## config.mk

```make
export PLATFORM = ihp-sg13g2
export DESIGN_NAME = scie_cmd_queue
export DESIGN_NICKNAME = d
export VERILOG_FILES = /design/src/rtl/scie_cmd_queue.sv
export SDC_FILE = /design/constraint.sdc
export NUM_CORES = 1
export LEC_CHECK = 0
export ABC_CLOCK_PERIOD_IN_PS = 4100
export BUFFER_PORTS_ARGS = -buffer_cell sg13g2_buf_2
export CAP_MARGIN = 15
export CORE_MARGIN = 18
export CORE_UTILIZATION = 50
export DETAILED_ROUTE_END_ITERATION = 10
export HOLD_SLACK_MARGIN = 0.02
export MAX_ROUTING_LAYER = Metal4
export PLACE_DENSITY = 0.69
export SYNTH_ARGS = -nofsm -noshare
export SYNTH_HDL_FRONTEND = slang
export SYNTH_SLANG_ARGS = --single-unit
```

## constraint.sdc

```tcl
create_clock -name clock -period 4.1 [get_ports clock]
set_clock_uncertainty 0.2 [all_clocks]
set_input_delay 0.205 -clock clock [delete_from_list [all_inputs] [get_ports clock]]
set_output_delay 0.205 -clock clock [all_outputs]
set_load 0.1 [all_outputs]
```

## src/rtl/scie_cmd_queue.sv

```systemverilog
// Command FIFO and response register in front of the combinational SCIE unit.
// Define SCIE_OPCODE_CHK_EN to flag heads whose opcode is not 7'h7B (err=1, data=0).
module scie_cmd_queue #(
    parameter int DEPTH = 4,
    parameter int XLEN  = 32
) (
    input  logic            clock,
    input  logic            reset,
    input  logic            io_cmd_valid,
    output logic            io_cmd_ready,
    input  logic [31:0]     io_cmd_insn,
    input  logic [XLEN-1:0] io_cmd_rs1,
    input  logic [XLEN-1:0] io_cmd_rs2,
    output logic [31:0]     io_scie_insn,
    output logic [XLEN-1:0] io_scie_rs1,
    output logic [XLEN-1:0] io_scie_rs2,
    input  logic [XLEN-1:0] io_scie_rd,
    output logic            io_resp_valid,
    input  logic            io_resp_ready,
    output logic [4:0]      io_resp_rd_addr,
    output logic [XLEN-1:0] io_resp_data,
    output logic            io_resp_err,
    output logic            io_busy
);
    localparam int AW = $clog2(DEPTH);
    localparam logic [AW:0] PTR_ONE = (AW+1)'(1);

    typedef struct packed {
        logic [31:0]     insn;
        logic [XLEN-1:0] rs1;
        logic [XLEN-1:0] rs2;
    } cmd_t;

    cmd_t            mem_q [DEPTH];
    logic [AW:0]     wr_ptr_q, wr_ptr_d;
    logic [AW:0]     rd_ptr_q, rd_ptr_d;
    logic            resp_valid_q, resp_valid_d;
    logic [4:0]      resp_rd_addr_q, resp_rd_addr_d;
    logic [XLEN-1:0] resp_data_q, resp_data_d;
    logic            resp_err_q, resp_err_d;

    logic empty, full, push, pop, head_illegal;
    cmd_t head;

    // Extra MSB on the pointers separates full (MSBs differ) from empty (equal).
    assign empty = (wr_ptr_q == rd_ptr_q);
    assign full  = (wr_ptr_q[AW] != rd_ptr_q[AW]) &&
                   (wr_ptr_q[AW-1:0] == rd_ptr_q[AW-1:0]);
    assign head  = mem_q[rd_ptr_q[AW-1:0]];

`ifdef SCIE_OPCODE_CHK_EN
    assign head_illegal = !empty && (head.insn[6:0] != 7'h7B);
`else
    assign head_illegal = 1'b0;
`endif

    always_comb begin
        push           = io_cmd_valid && !full;
        pop            = !empty && (!resp_valid_q || io_resp_ready);
        wr_ptr_d       = push ? wr_ptr_q + PTR_ONE : wr_ptr_q;
        rd_ptr_d       = pop  ? rd_ptr_q + PTR_ONE : rd_ptr_q;
        resp_valid_d   = resp_valid_q;
        resp_rd_addr_d = resp_rd_addr_q;
        resp_data_d    = resp_data_q;
        resp_err_d     = resp_err_q;
        if (pop) begin
            resp_valid_d   = 1'b1;
            resp_rd_addr_d = head.insn[11:7];
            resp_data_d    = head_illegal ? '0 : io_scie_rd;
            resp_err_d     = head_illegal;
        end else if (io_resp_ready) begin
            resp_valid_d   = 1'b0;
        end
    end

    always_ff @(posedge clock or negedge reset) begin
        if (!reset) begin
            wr_ptr_q       <= '0;
            rd_ptr_q       <= '0;
            resp_valid_q   <= 1'b0;
            resp_rd_addr_q <= '0;
            resp_data_q    <= '0;
            resp_err_q     <= 1'b0;
        end else begin
            wr_ptr_q       <= wr_ptr_d;
            rd_ptr_q       <= rd_ptr_d;
            resp_valid_q   <= resp_valid_d;
            resp_rd_addr_q <= resp_rd_addr_d;
            resp_data_q    <= resp_data_d;
            resp_err_q     <= resp_err_d;
        end
    end

    // Storage needs no reset: pointers alone define which entries are live.
    always_ff @(posedge clock) begin
        if (push) begin
            mem_q[wr_ptr_q[AW-1:0]] <= '{insn: io_cmd_insn, rs1: io_cmd_rs1, rs2: io_cmd_rs2};
        end
    end

    assign io_cmd_ready    = !full;
    assign io_scie_insn    = empty ? '0 : head.insn;
    assign io_scie_rs1     = empty ? '0 : head.rs1;
    assign io_scie_rs2     = empty ? '0 : head.rs2;
    assign io_resp_valid   = resp_valid_q;
    assign io_resp_rd_addr = resp_rd_addr_q;
    assign io_resp_data    = resp_data_q;
    assign io_resp_err     = resp_err_q;
    assign io_busy         = !empty || resp_valid_q;

endmodule

```

After elaboration in Yosys (flattened, before gate mapping)
Memories as Yosys holds them, arrays and structs flattened.
Index checks and enable logic that the tools add are counted.
{ "classes": {"n_addsub": 2, "n_reduce_logical": 9, "n_eq_ne": 3, "muxes": 7} }
{ "ops": {"columns": ["operator", "n"], "rows": [
  ["32-bit 2-to-1 mux", 3],
  ["3-bit by 1-bit adder with 3-bit output, second input constant", 2],
  ["1-bit 2-to-1 mux", 4],
  ["3-bit equality test", 1],
  ["1-bit logical AND", 3],
  ["1-bit logical NOT", 3],
  ["2-bit equality test", 1],
  ["1-bit logical OR", 2],
  ["2-bit nonzero test", 1],
  ["1-bit inequality test", 1]
]} }
{ "totals": {"inputBits": 132, "word_cells": 27, "output_inout_bits": 137, "register_bits": 44, "memories": 1, "mem_bits_rw": 384} }
{ "memory_table": {"columns": ["name", "words", "word_bits", "read_ports", "rd_ports_with_merged_regs", "write_ports", "line", "source"], "rows": [
  ["mem_q", 4, 96, 1, 0, 1, "34", "cmd_t mem_q [DEPTH];"]
]} }

Logic depth before layout (Yosys ltp)
Gate-level depths: netlist of run 1.
{ "depth": {"word_depth": 6, "ltp_mapped": 9, "ltp_nobuf": 5} }

Least setup slack after synthesis of run 1
No wires, ideal clock.
{ "synth_path": {"path_kind": "register to output", "from": "reg rd_ptr_q[1]", "to": "out io_scie_insn[28]", "path_stages_with_launch": 9, "path_buffers": 5, "t_arrival_ns": 1.219, "path_slack_ns": 2.476, "required_time_ns": 3.695, "path_cell_list": "dfrbpq_1 > buf_8 > xor2_1 > nand3b_1 > buf_1 > buf_4 > buf_2 > buf_2 > and2_1"} }
{ "synth_via": {"elab_chain_cells": 2, "elab_cells_between_ends": 3, "cone_classes": "1 x eq/ne; 1 x mux; 1 x memory"} }
{ "synth_rtl": {"columns": ["element", "line", "source"], "rows": [
  ["from (decl)", "36", "logic [AW:0] rd_ptr_q, rd_ptr_d;"],
  ["from (signal assigned)", "86", "rd_ptr_q <= rd_ptr_d;"],
  ["memory 4 x 96 bit / 3-bit equality test (equally long branches)", null, null],
  ["32-bit 2-to-1 mux *", "102", "assign io_scie_insn = empty ? '0 : head.insn;"],
  ["to (decl)", "14", "output logic [31:0] io_scie_insn,"]
]} }
Every way passes the cells marked *; elsewhere a longest branch is shown, timed or not.

Worst setup path in the final report of run 1
{ "layout_path": {"from": "reg rd_ptr_q[0]", "to": "out io_scie_insn[12]"} }
The elaborated chain is that of the path after synthesis.

==> results of run 1 <==
==> layer usage <==
metal   wire length (um)  GRT usage [%]  vias to the layer above
Metal1                 -              -                     6056
Metal2             34400           21.9                     5147
Metal3             27100           14.4                       63
Metal4               436         0.0567                        0
Metal5                 0              -                        -
==> flip-flops by register name, summed over array words and instances, names as in the netlist <==
name             cells
mem_q              384
io_resp_data        32
io_resp_rd_addr      5
rd_ptr_q             3
wr_ptr_q             3
io_resp_valid        1
==> layout make-up <==
| class | count | area [um2] |
|---|---|---|
| inverter | 3 | 21.8 |
| timing repair buffer | 516 | 5430 |
| sequential | 428 | 21000 |
| fill | 3050 | 24400 |
| multi-input combinational | 638 | 12500 |
| clock buffer | 65 | 2750 |
| clock inverter | 1 | 10.9 |
| tie | 385 | 2790 |
==> critical path: cells and delay by family (launching register included) <==
kind                   cells  cell delay [ns]
multiplexers               1             0.32
buffers and inverters      5             1.44
flip-flops                 1             0.25
AND/OR/NAND/NOR            1             0.09
==> cell usage in the layout (no fill, tap or decap), types with 4 or more instances in the layout <==
master,n
buf_8,9
tiehi,384
mux4_1,96
buf_2,269
mux2_1,421
buf_16,56
xnor2_1,4
dfrbpq_1,428
and2_1,97
dlygate4sd3_1,131
xor2_1,5
buf_1,115
==> metrics by stage <==
| step | hold WS, ns | setup WS, ns | cell area [um2] | instances | utilization [%] |
|---|---|---|---|---|---|
| 2_1_floorplan | 0.0656 | 2.48 | 37800 | 1540 | - |
| 3_3_place_gp | 0.0764 | 1.56 | 39500 | 1839 | 57.4 |
| 3_5_place_dp | 0.0778 | 1.48 | 39500 | 1839 | 57.4 |
| 4_1_cts | 0.0853 | 1.16 | 44400 | 2036 | 64.5 |
| 5_1_grt | 0.0889 | 0.995 | 44400 | 2036 | 64.5 |
| 6_report | 0.0823 | 1.25 | 44400 | 2036 | 64.5 |
==> logic make-up (layout without fill, tap and decap cells) <==
kind of cell	count (synthesis)	after routing	synth area share (%)
xor+xnor	9	9	0.373
buf+inv	89	585	4.47
mux	517	517	32.3
other cells	2	385	0.0415
flops	428	428	59.9
compound gates	1	1	0.0259
simple gates	111	111	2.92
==> worst paths after layout <==
path / from / end
worst max-delay path: rd_ptr_q[0]$_DFFE_PN0P_ / io_scie_insn[12]
worst min-delay path: wr_ptr_q[2]$_DFFE_PN0P_ / wr_ptr_q[2]$_DFFE_PN0P_
worst max register to register: rd_ptr_q[0]$_DFFE_PN0P_ / mem_q[2][81]$_DFFE_PP_
worst min register to register: wr_ptr_q[2]$_DFFE_PN0P_ / wr_ptr_q[2]$_DFFE_PN0P_
max in group asynchronous: reset / rd_ptr_q[0]$_DFFE_PN0P_
min in group asynchronous: reset / io_resp_data[29]$_DFFE_PN0P_
==> summary.md, run 1 <==
| Metric | Value |
|---|---|
| IO buf count | `267` |
| Tap Cells | `0` |
| Initial antenna violation count | `0` |
| CTS Hold Bufs | `roughly 130` |
| Slowest cell delay on critical path | `0.41 ns` |
| CTS Buf Count | `63` |
| Die Area | `0.0904 mm2` |
| Most area-hungry cell type in the Yosys netlist | `dfrbpq_1` |
| Tightest Pin Transition | `between 0.7 and 0.8 ns` |
| Crit start category | `flip-flop` |
| Critical Path, Cell by Cell | `buf_1 > buf_1 > buf_1 > buf_1 > mux4_1 > and2_1 > buf_2` |
| R2r setup slk | `1.55 ns` |
| Clock latency on the worst-skew pair | `0.35 ns` |
| Final hold viol count | `0` |
| Number of synthesized register bits | `428` |
| H-tree Lvls | `3` |
| Clk slew on worst S/H paths | `0.03 ns` |
| Most frequent cell after synthesis | `dfrbpq_1` |
| Seq/Total Area, Yosys | `about three fifths` |
| Post-Syn Area | `0.0350 mm2` |
| Vias in the first global route | `12900` |
| Die Y-Extent | `301 um` |
| Fin Setup TNS | `0 ns` |
| DIE WIDTH | `301 um` |
| Period utilisation layout | `a little over two thirds` |
| Most common cell on crit path | `buf_1` |
| Area grow syn2layout | `26.9%` |
| Total setup buffers inserted after CTS | `0` |
| CP arrival | `2.45 ns` |
| Synthesized area per cell | `about 30 um2` |
| Initial Utilization | `50.8%` |
| CP Max Fanout | `8` |
| Largest net degree at the start of global routing | `9` |
| Synth area leaders | `dfrbpq_1, mux2_1, mux4_1` |
| WL/cell | `30.4 um` |
| Hold depth | `1` |
| DP Wirelength | `around 46000 um` |
| Routed wire length | `about 62000 um` |
| Max-fanout violation count | `0` |
| Ys Warns | `1` |
| Synth cell types | `24` |
| Top cells by instance count after synthesis | `dfrbpq_1, mux2_1, and2_1, mux4_1, buf_8` |
| Slowest CP cell | `buf_1` |
| Routed Antenna Nets | `0` |
| RSZ-0062 raised after global routing | `no` |
| Status | `finished, final reports clean` |
| Final Max Tran Viols | `0` |
| Fmax achieved | `0.351 GHz` |
| Via count | `11300` |
| Core Area | `0.0689 mm2` |
| Syn Inst Count | `1157` |
| FF-to-FF path depth | `8` |
| Root buffer cell | `buf_8` |
| Diodes inserted | `0` |
| Worst EP required | `3.69 ns` |
| # DRC | `0` |
| Clock sink count | `between 400 and 500` |
| Initial DRC count | `365` |
| Hold crit path type | `reg -> reg` |
| CP endpoint kind | `output port` |
| CTS tree | `done` |
| Top-area cell type share of the netlist area | `59.9%` |
| Vias per std cell | `5.53` |
| Endpoints failing setup | `0` |
| Post-CTS Resized | `0` |
| Overflow after GRT | `0` |
| GPL Wtd Cong | `0.633` |
| IO Pins | `269` |
| Max-Cap Viols | `0` |
| Kind of critical path | `reg -> out` |
| Global-route wire length before repair | `94700 um` |
| Placement Rows | `69` |
| Most used flip-flop cell after synthesis | `dfrbpq_1` |
| Total global-route track usage | `about 12%` |
| Pre-antenna DRT Iters | `4` |
| Tmin final | `roughly 2.9 ns` |
| Share of post-route cells with drive strength above 1 | `16.6%` |
| Fin nets | `2167` |
| Worst rel slew slack | `70.2%` |
| Max Buffers Root-to-Sink | `3` |
Power of run 1 is not shown: default switching activity piles up to over one toggle a cycle in this logic, so the estimate is an artifact.
==> inputs of run 2 (changes only) <==
Settings changed: ABC_AREA set to 1, ABC_CLOCK_PERIOD_IN_PS 4100 to 2350, PLACE_DENSITY 0.69 to 0.7.
Clock period 4.1 ns to 2.35 ns, I/O delays scaled along.
==> run 2 against run 1 <==
Against the previous run:
- count of clock-buffer cells in the layout unchanged
- cell area increased by 21%
- critical path depth grew 2
- area after synthesis is 16% higher
- synthesized cell count grew 120%
- setup slack worse by 1.1 ns
- die area grew 14%
- final cell count increased by 70%
==> summary.md, run 2 <==
| Metric | Value |
|---|---|
| FF-to-FF path depth | `10` |
| Area grow syn2layout | `33.3%` |
| Critical Path, Cell by Cell | `buf_2 > buf_1 > buf_2 > buf_2 > nor2_1 > nor3_1 > a221oi_1 > nor2_1 > buf_16` |
| Status | `finished, final reports clean` |
| Routed wire length | `about 93000 um` |
| Slowest cell delay on critical path | `between 0.2 and 0.25 ns` |
| Placement Rows | `75` |
| Largest register FFs | `384` |
| Max-Cap Viols | `0` |
| GPL Wtd Cong | `0.648` |
| DP Wirelength | `71000 um` |
| Final hold viol count | `0` |
| Post-placement cell count | `3270` |
| # DRC | `0` |
| IO Pins | `269` |
| CP endpoint kind | `output port` |
| Initial antenna violation count | `0` |
| Clock sink count | `428` |
| Syn Inst Count | `2489` |
| Synthesized area per cell | `16.3 um2` |
| DIE WIDTH | `320 um` |
| Tightest Pin Transition | `0.507 ns` |
| R2r setup slk | `0.26 ns` |
| Clock latency on the worst-skew pair | `roughly 0.28 ns` |
| Placed inst area | `0.0487 mm2` |
| Initial Utilization | `50.2%` |
| Max-fanout violation count | `0` |
| Core Area | `0.0806 mm2` |
| Commonest non-fill, non-tap cell in the layout | `nand2_1` |
| Pre-antenna DRT Iters | `5` |
| Most common cell on crit path | `buf_2` |
| Slowest CP cell | `dfrbpq_1` |
| Endpoints failing setup | `0` |
| Fin Setup TNS | `0 ns` |
| Routed Antenna Nets | `0` |
| Vias in the first global route | `21000` |
| Clk slew on worst S/H paths | `0.03 ns` |
| Tmin final | `approximately 2.2 ns` |
| Worst rel slew slack | `79.8%` |
| Root buffer cell | `buf_16` |
| Most frequent cell after synthesis | `nand2_1` |
| Final core utilization | `66.9%` |
| Die Area | `0.103 mm2` |
| Top cells by instance count after synthesis | `nand2_1, dfrbpq_1, nand4_1, nor2_1, nand2_2` |
| Ys Warns | `1` |
| Largest net degree at the start of global routing | `9` |
| CTS Buf Count | `63` |
| Worst min-delay path startpoint | `mem_q[0][85]$_DFFE_PP_` |
| Hold Path End | `mem_q[0][85]$_DFFE_PP_` |
| Share of post-route cells with drive strength above 1 | `16.3%` |
| Global-route wire length before repair | `145000 um` |
| Initial DRC count | `1334` |
| Die Y-Extent | `around 320 um` |
| Fmax achieved | `0.458 GHz` |
| WL/cell | `26.9 um` |
| Worst EP required | `2.03 ns` |
| Overflow after GRT | `0` |
| Post-Layout Cell Count | `3470` |
| CP arrival | `1.87 ns` |
| Diodes inserted | `0` |
| Fin nets | `3601` |
| Vias per std cell | `5.95` |
| Total global-route track usage | `roughly 16%` |
| Max Buffers Root-to-Sink | `3` |
| Most area-hungry cell type in the Yosys netlist | `dfrbpq_1` |
| Seq/Total Area, Yosys | `51.8%` |
| CTS tree | `done` |
| Crit start category | `flip-flop` |
| CP Max Fanout | `8` |
| IO buf count | `267` |
| H-tree Lvls | `3` |
| Post-Syn Area | `0.0404 mm2` |
| Hold depth | `2` |
| Synth area leaders | `dfrbpq_1, nand2_1, nand4_1` |
| R2R Path Start | `rd_ptr_q[1]$_DFFE_PN0P_` |
| Number of synthesized register bits | `428` |
| Via count | `approximately 21000` |
| Synth cell types | `23` |
| RSZ-0062 raised after global routing | `no` |
| Kind of critical path | `reg -> out` |
| Most used flip-flop cell after synthesis | `dfrbpq_1` |
| Hold crit path type | `reg -> reg` |
| Most frequent cells in the layout | `nand2_1, dfrbpq_1, nand4_1, tiehi, buf_1` |
| Period utilisation layout | `between 90 and 100%` |
| Final Max Tran Viols | `0` |
| Tap Cells | `0` |
| Top-area cell type share of the netlist area | `between 50 and 60%` |
| Post-route cell area | `between 0.05 and 0.06 mm2` |
| Worst R2R End | `mem_q[2][61]$_DFFE_PP_` |
## run 2: cell types whose count changed in the layout (fill, tap and decap cells not counted), moves of 50 or more
cell and change:
buf_16 +105, nor2_1 +284, mux2_1 -421, nand2_1 +708, nor3_1 +89, and2_1 -91
mux4_1 -96, nand4_1 +381, nand3_1 +50, buf_1 +214, nand2_2 +161, a221oi_1 +91
## run 2: what timing repair did
item | CTS | global route
setup endpoints to repair | 64 | 71
hold buffers | 130 | 0
pin swaps | 1 | 1
setup buffers | 1 | 3
hold endpoints to repair | 428 | 0
gates resized for setup | 6 | 22
## run 2: worst max-delay path by stage
stage,endpoint,startpoint,cells after the start
after floorplan,io_scie_insn[0],wr_ptr_q[0]$_DFFE_PN0P_,9
after global placement,mem_q[0][38]$_DFFE_PP_,wr_ptr_q[0]$_DFFE_PN0P_,6
after detailed placement,mem_q[0][19]$_DFFE_PP_,wr_ptr_q[0]$_DFFE_PN0P_,6
after CTS,io_scie_rs2[0],rd_ptr_q[1]$_DFFE_PN0P_,8
after global routing,io_scie_rs2[8],rd_ptr_q[1]$_DFFE_PN0P_,8
final,io_scie_rs2[4],rd_ptr_q[0]$_DFFE_PN0P_,9
## run 2: critical path: cells and delay by family (launching register included)
family / cells / cell delay (ns)
AO/OA/AOI/OAI: 1 / 0.11
flip-flops: 1 / 0.24
AND/OR/NAND/NOR: 3 / 0.37
buffers and inverters: 5 / 0.86
## run 2: area by class of cell
type | count | area (um2)
clock buffers | 65 | 2950
tie cells | 385 | 2790
repair buffers | 788 | 11100
multi-input cells | 1797 | 16000
flip-flops and latches | 428 | 21000
inverters | 6 | 39.9
fillers | 3835 | 26700
clock inverters | 1 | 10.9
## run 2: per-layer routing
metal	global-route usage [%]	vias to the layer above	wire length (um)
Metal3	17.9	728	39700
Metal5	-	-	0
Metal1	-	10500	-
Metal2	29.8	9437	49000
Metal4	0.245	0	4520
## run 2: cells by family (layout without fill, tap and decap cells)
| group | count (synthesis) | after routing | synth area share [%] |
|---|---|---|---|
| flops | 428 | 428 | 51.8 |
| xor+xnor | 7 | 7 | 0.251 |
| buf+inv | 262 | 860 | 8.55 |
| other cells | 2 | 385 | 0.0359 |
| simple gates | 1697 | 1697 | 36.0 |
| compound gates | 93 | 93 | 3.31 |
## run 2: through the flow
| stage | hold WS (ns) | setup slack (ns) |
|---|---|---|
| final | 0.0850 | 0.166 |
| after CTS | 0.0383 | 0.00457 |
| after global routing | 0.0788 | 0.000577 |
| after floorplan | 0.0145 | 0.631 |
| after detailed placement | 0.0783 | 0.147 |
| after global placement | 0.0751 | 0.195 |
Power of run 2 is left out for the same reason.
==> inputs of run 3 (changes only) <==
Settings changed: CORE_UTILIZATION 50 to 40, PLACE_DENSITY 0.7 to 0.58.
==> run 3 against run 2 <==
Against the previous run:
- fmax is 1.1% higher
- core utilization is 13 points lower
- highest routed layer unchanged
- routed wire length is 1.6% higher
- count of clock-buffer cells in the layout stayed put
- non-clock buffer count is 2 higher
- first-iteration DRC count is 26% lower
==> summary.md, run 3 (synthesis gave the netlist of run 2 again) <==
| Metric | Value |
|---|---|
| Status | `finished, final reports clean` |
| Area grow syn2layout | `33.5%` |
| Initial Utilization | `40.6%` |
| Endpoints failing setup | `0` |
| Max-Cap Viols | `0` |
| Fmax achieved | `between 0.4 and 0.5 GHz` |
| IO buf count | `267` |
| Filler cells | `about 5500` |
| Vias per std cell | `5.71` |
| Period utilisation layout | `92.0%` |
| Tightest Pin Transition | `0.708 ns` |
| DIE WIDTH | `roughly 350 um` |
| Total global-route track usage | `a little over an eighth` |
| Worst rel slew slack | `between 70% and 80%` |
| Overflow after GRT | `0` |
| Die Area | `0.125 mm2` |
| Vias in the first global route | `20900` |
| Routed Antenna Nets | `0` |
| Tap Cells | `0` |
| Largest register FFs | `between 300 and 400` |
| # DRC | `0` |
| CTS Buf Count | `63` |
| Initial DRC count | `a little under 1000` |
| Final Max Tran Viols | `0` |
| Post-Layout Cell Count | `around 3500` |
| Post-placement cell count | `3274` |
| Fin nets | `roughly 3600` |
| IO Pins | `269` |
| Die Y-Extent | `354 um` |
| Initial antenna violation count | `0` |
| Core Area | `0.0995 mm2` |
| Clock latency on the worst-skew pair | `0.29 ns` |
| Critical Path, Cell by Cell | `buf_2 > buf_1 > buf_2 > buf_1 > nor3_1 > a221oi_1 > nor2_1 > buf_16` |
| Max-fanout violation count | `0` |
| CP Max Fanout | `8` |
| Root buffer cell | `buf_16` |
| Largest net degree at the start of global routing | `9` |
| CP endpoint kind | `output port` |
| RSZ-0062 raised after global routing | `no` |
| Worst EP required | `2.03 ns` |
| Share of post-route cells with drive strength above 1 | `16.1%` |
| Crit start category | `flip-flop` |
| DP Wirelength | `73800 um` |
| Max Buffers Root-to-Sink | `3` |
| FF+latch area | `0.0210 mm2` |
| Total setup buffers inserted after CTS | `0` |
| Placement Rows | `83` |
| Diodes inserted | `0` |
| Clk slew on worst S/H paths | `0.02 ns` |
| Fin Setup TNS | `0 ns` |
| Multi-input logic area | `0.0160 mm2` |
| Routed wire length | `94800 um` |
| Via count | `19800` |
| Pre-antenna DRT Iters | `5` |
| Global-route wire length before repair | `145000 um` |
| CP Buf/Inv Count | `5` |
| Slowest cell delay on critical path | `0.25 ns` |
| Slowest CP cell | `dfrbpq_1` |
| WL/cell | `between 20 and 30 um` |
| Most frequent cells in the layout | `nand2_1, dfrbpq_1, nand4_1, tiehi, buf_1` |
| Commonest non-fill, non-tap cell in the layout | `nand2_1` |
| CP arrival | `1.84 ns` |
| Hold crit path type | `reg -> reg` |
| Clock sink count | `428` |
| Final hold viol count | `0` |
| GPL Wtd Cong | `roughly 0.64` |
| Kind of critical path | `reg -> out` |
| CTS tree | `done` |
| H-tree Lvls | `3` |
| Tmin final | `approximately 2.2 ns` |
| Crit path max-delay family | `buffers and inverters` |
run 3: layout make-up:
type                       count  area share [%]
sequential                   428            38.8
tie                          385            5.17
inverter                       6          0.0840
timing repair buffer         790            20.7
clock buffer                  65            5.46
multi-input combinational   1797            29.7
clock inverter                 1          0.0202
run 3: worst paths after layout:
path / from / endpoint / slack (ns) / cells after the start
worst max-delay path: rd_ptr_q[1]$_DFFE_PN0P_ / io_scie_rs2[30] / 0.19 / 8
worst min-delay path: mem_q[0][3]$_DFFE_PP_ / mem_q[0][3]$_DFFE_PP_ / 0.08 / 2
worst max register to register: rd_ptr_q[1]$_DFFE_PN0P_ / mem_q[2][38]$_DFFE_PP_ / 0.26 / 7
worst min register to register: mem_q[0][3]$_DFFE_PP_ / mem_q[0][3]$_DFFE_PP_ / 0.08 / 2
max in group asynchronous: reset / rd_ptr_q[0]$_DFFE_PN0P_ / 1.23 / 4
min in group asynchronous: reset / io_resp_data[13]$_DFFE_PN0P_ / 0.24 / 2
run 3: layer usage:
layer | vias up | part of all wire [%] | global-route usage (%) | routed length [um]
Metal5 | - | 0 | - | 0
Metal4 | 0 | 2.0 | 0.202 | 1920
Metal3 | 318 | 48 | 16.7 | 45300
Metal2 | 9000 | 50 | 22.1 | 47500
Metal1 | 10500 | - | - | -
run 3: metrics by stage:
stage | worst slack (ns) | area, um2 | utilization, % | hold WS (ns)
after global placement | 0.312 | 48800 | 49.0 | 0.0749
after global routing | 0.00385 | 54000 | 54.2 | 0.0547
after CTS | 0.00276 | 53900 | 54.2 | 0.0260
final | 0.189 | 54000 | 54.2 | 0.0824
after floorplan | 0.631 | 43200 | - | 0.0145
after detailed placement | 0.286 | 48800 | 49.0 | 0.0773
run 3: timing repair:
item                                   in CTS  in global routing
endpoints found under the hold margin     424                  0
resized for setup                           2                 22
setup endpoints to repair                   6                 67
cloned                                      0                  0
hold buffers                              132                  0
run 3: worst register-to-register path: stages, from the launching register on:
cell and delay (ns):
dfrbpq_1 0.25, xnor2_1 0.14, nand3_1 0.16, nand3_1 0.61, buf_8 0.25, buf_1 0.19, nand2_1 0.09, nand2_1 0.07
Power of run 3 is left out for the same reason.
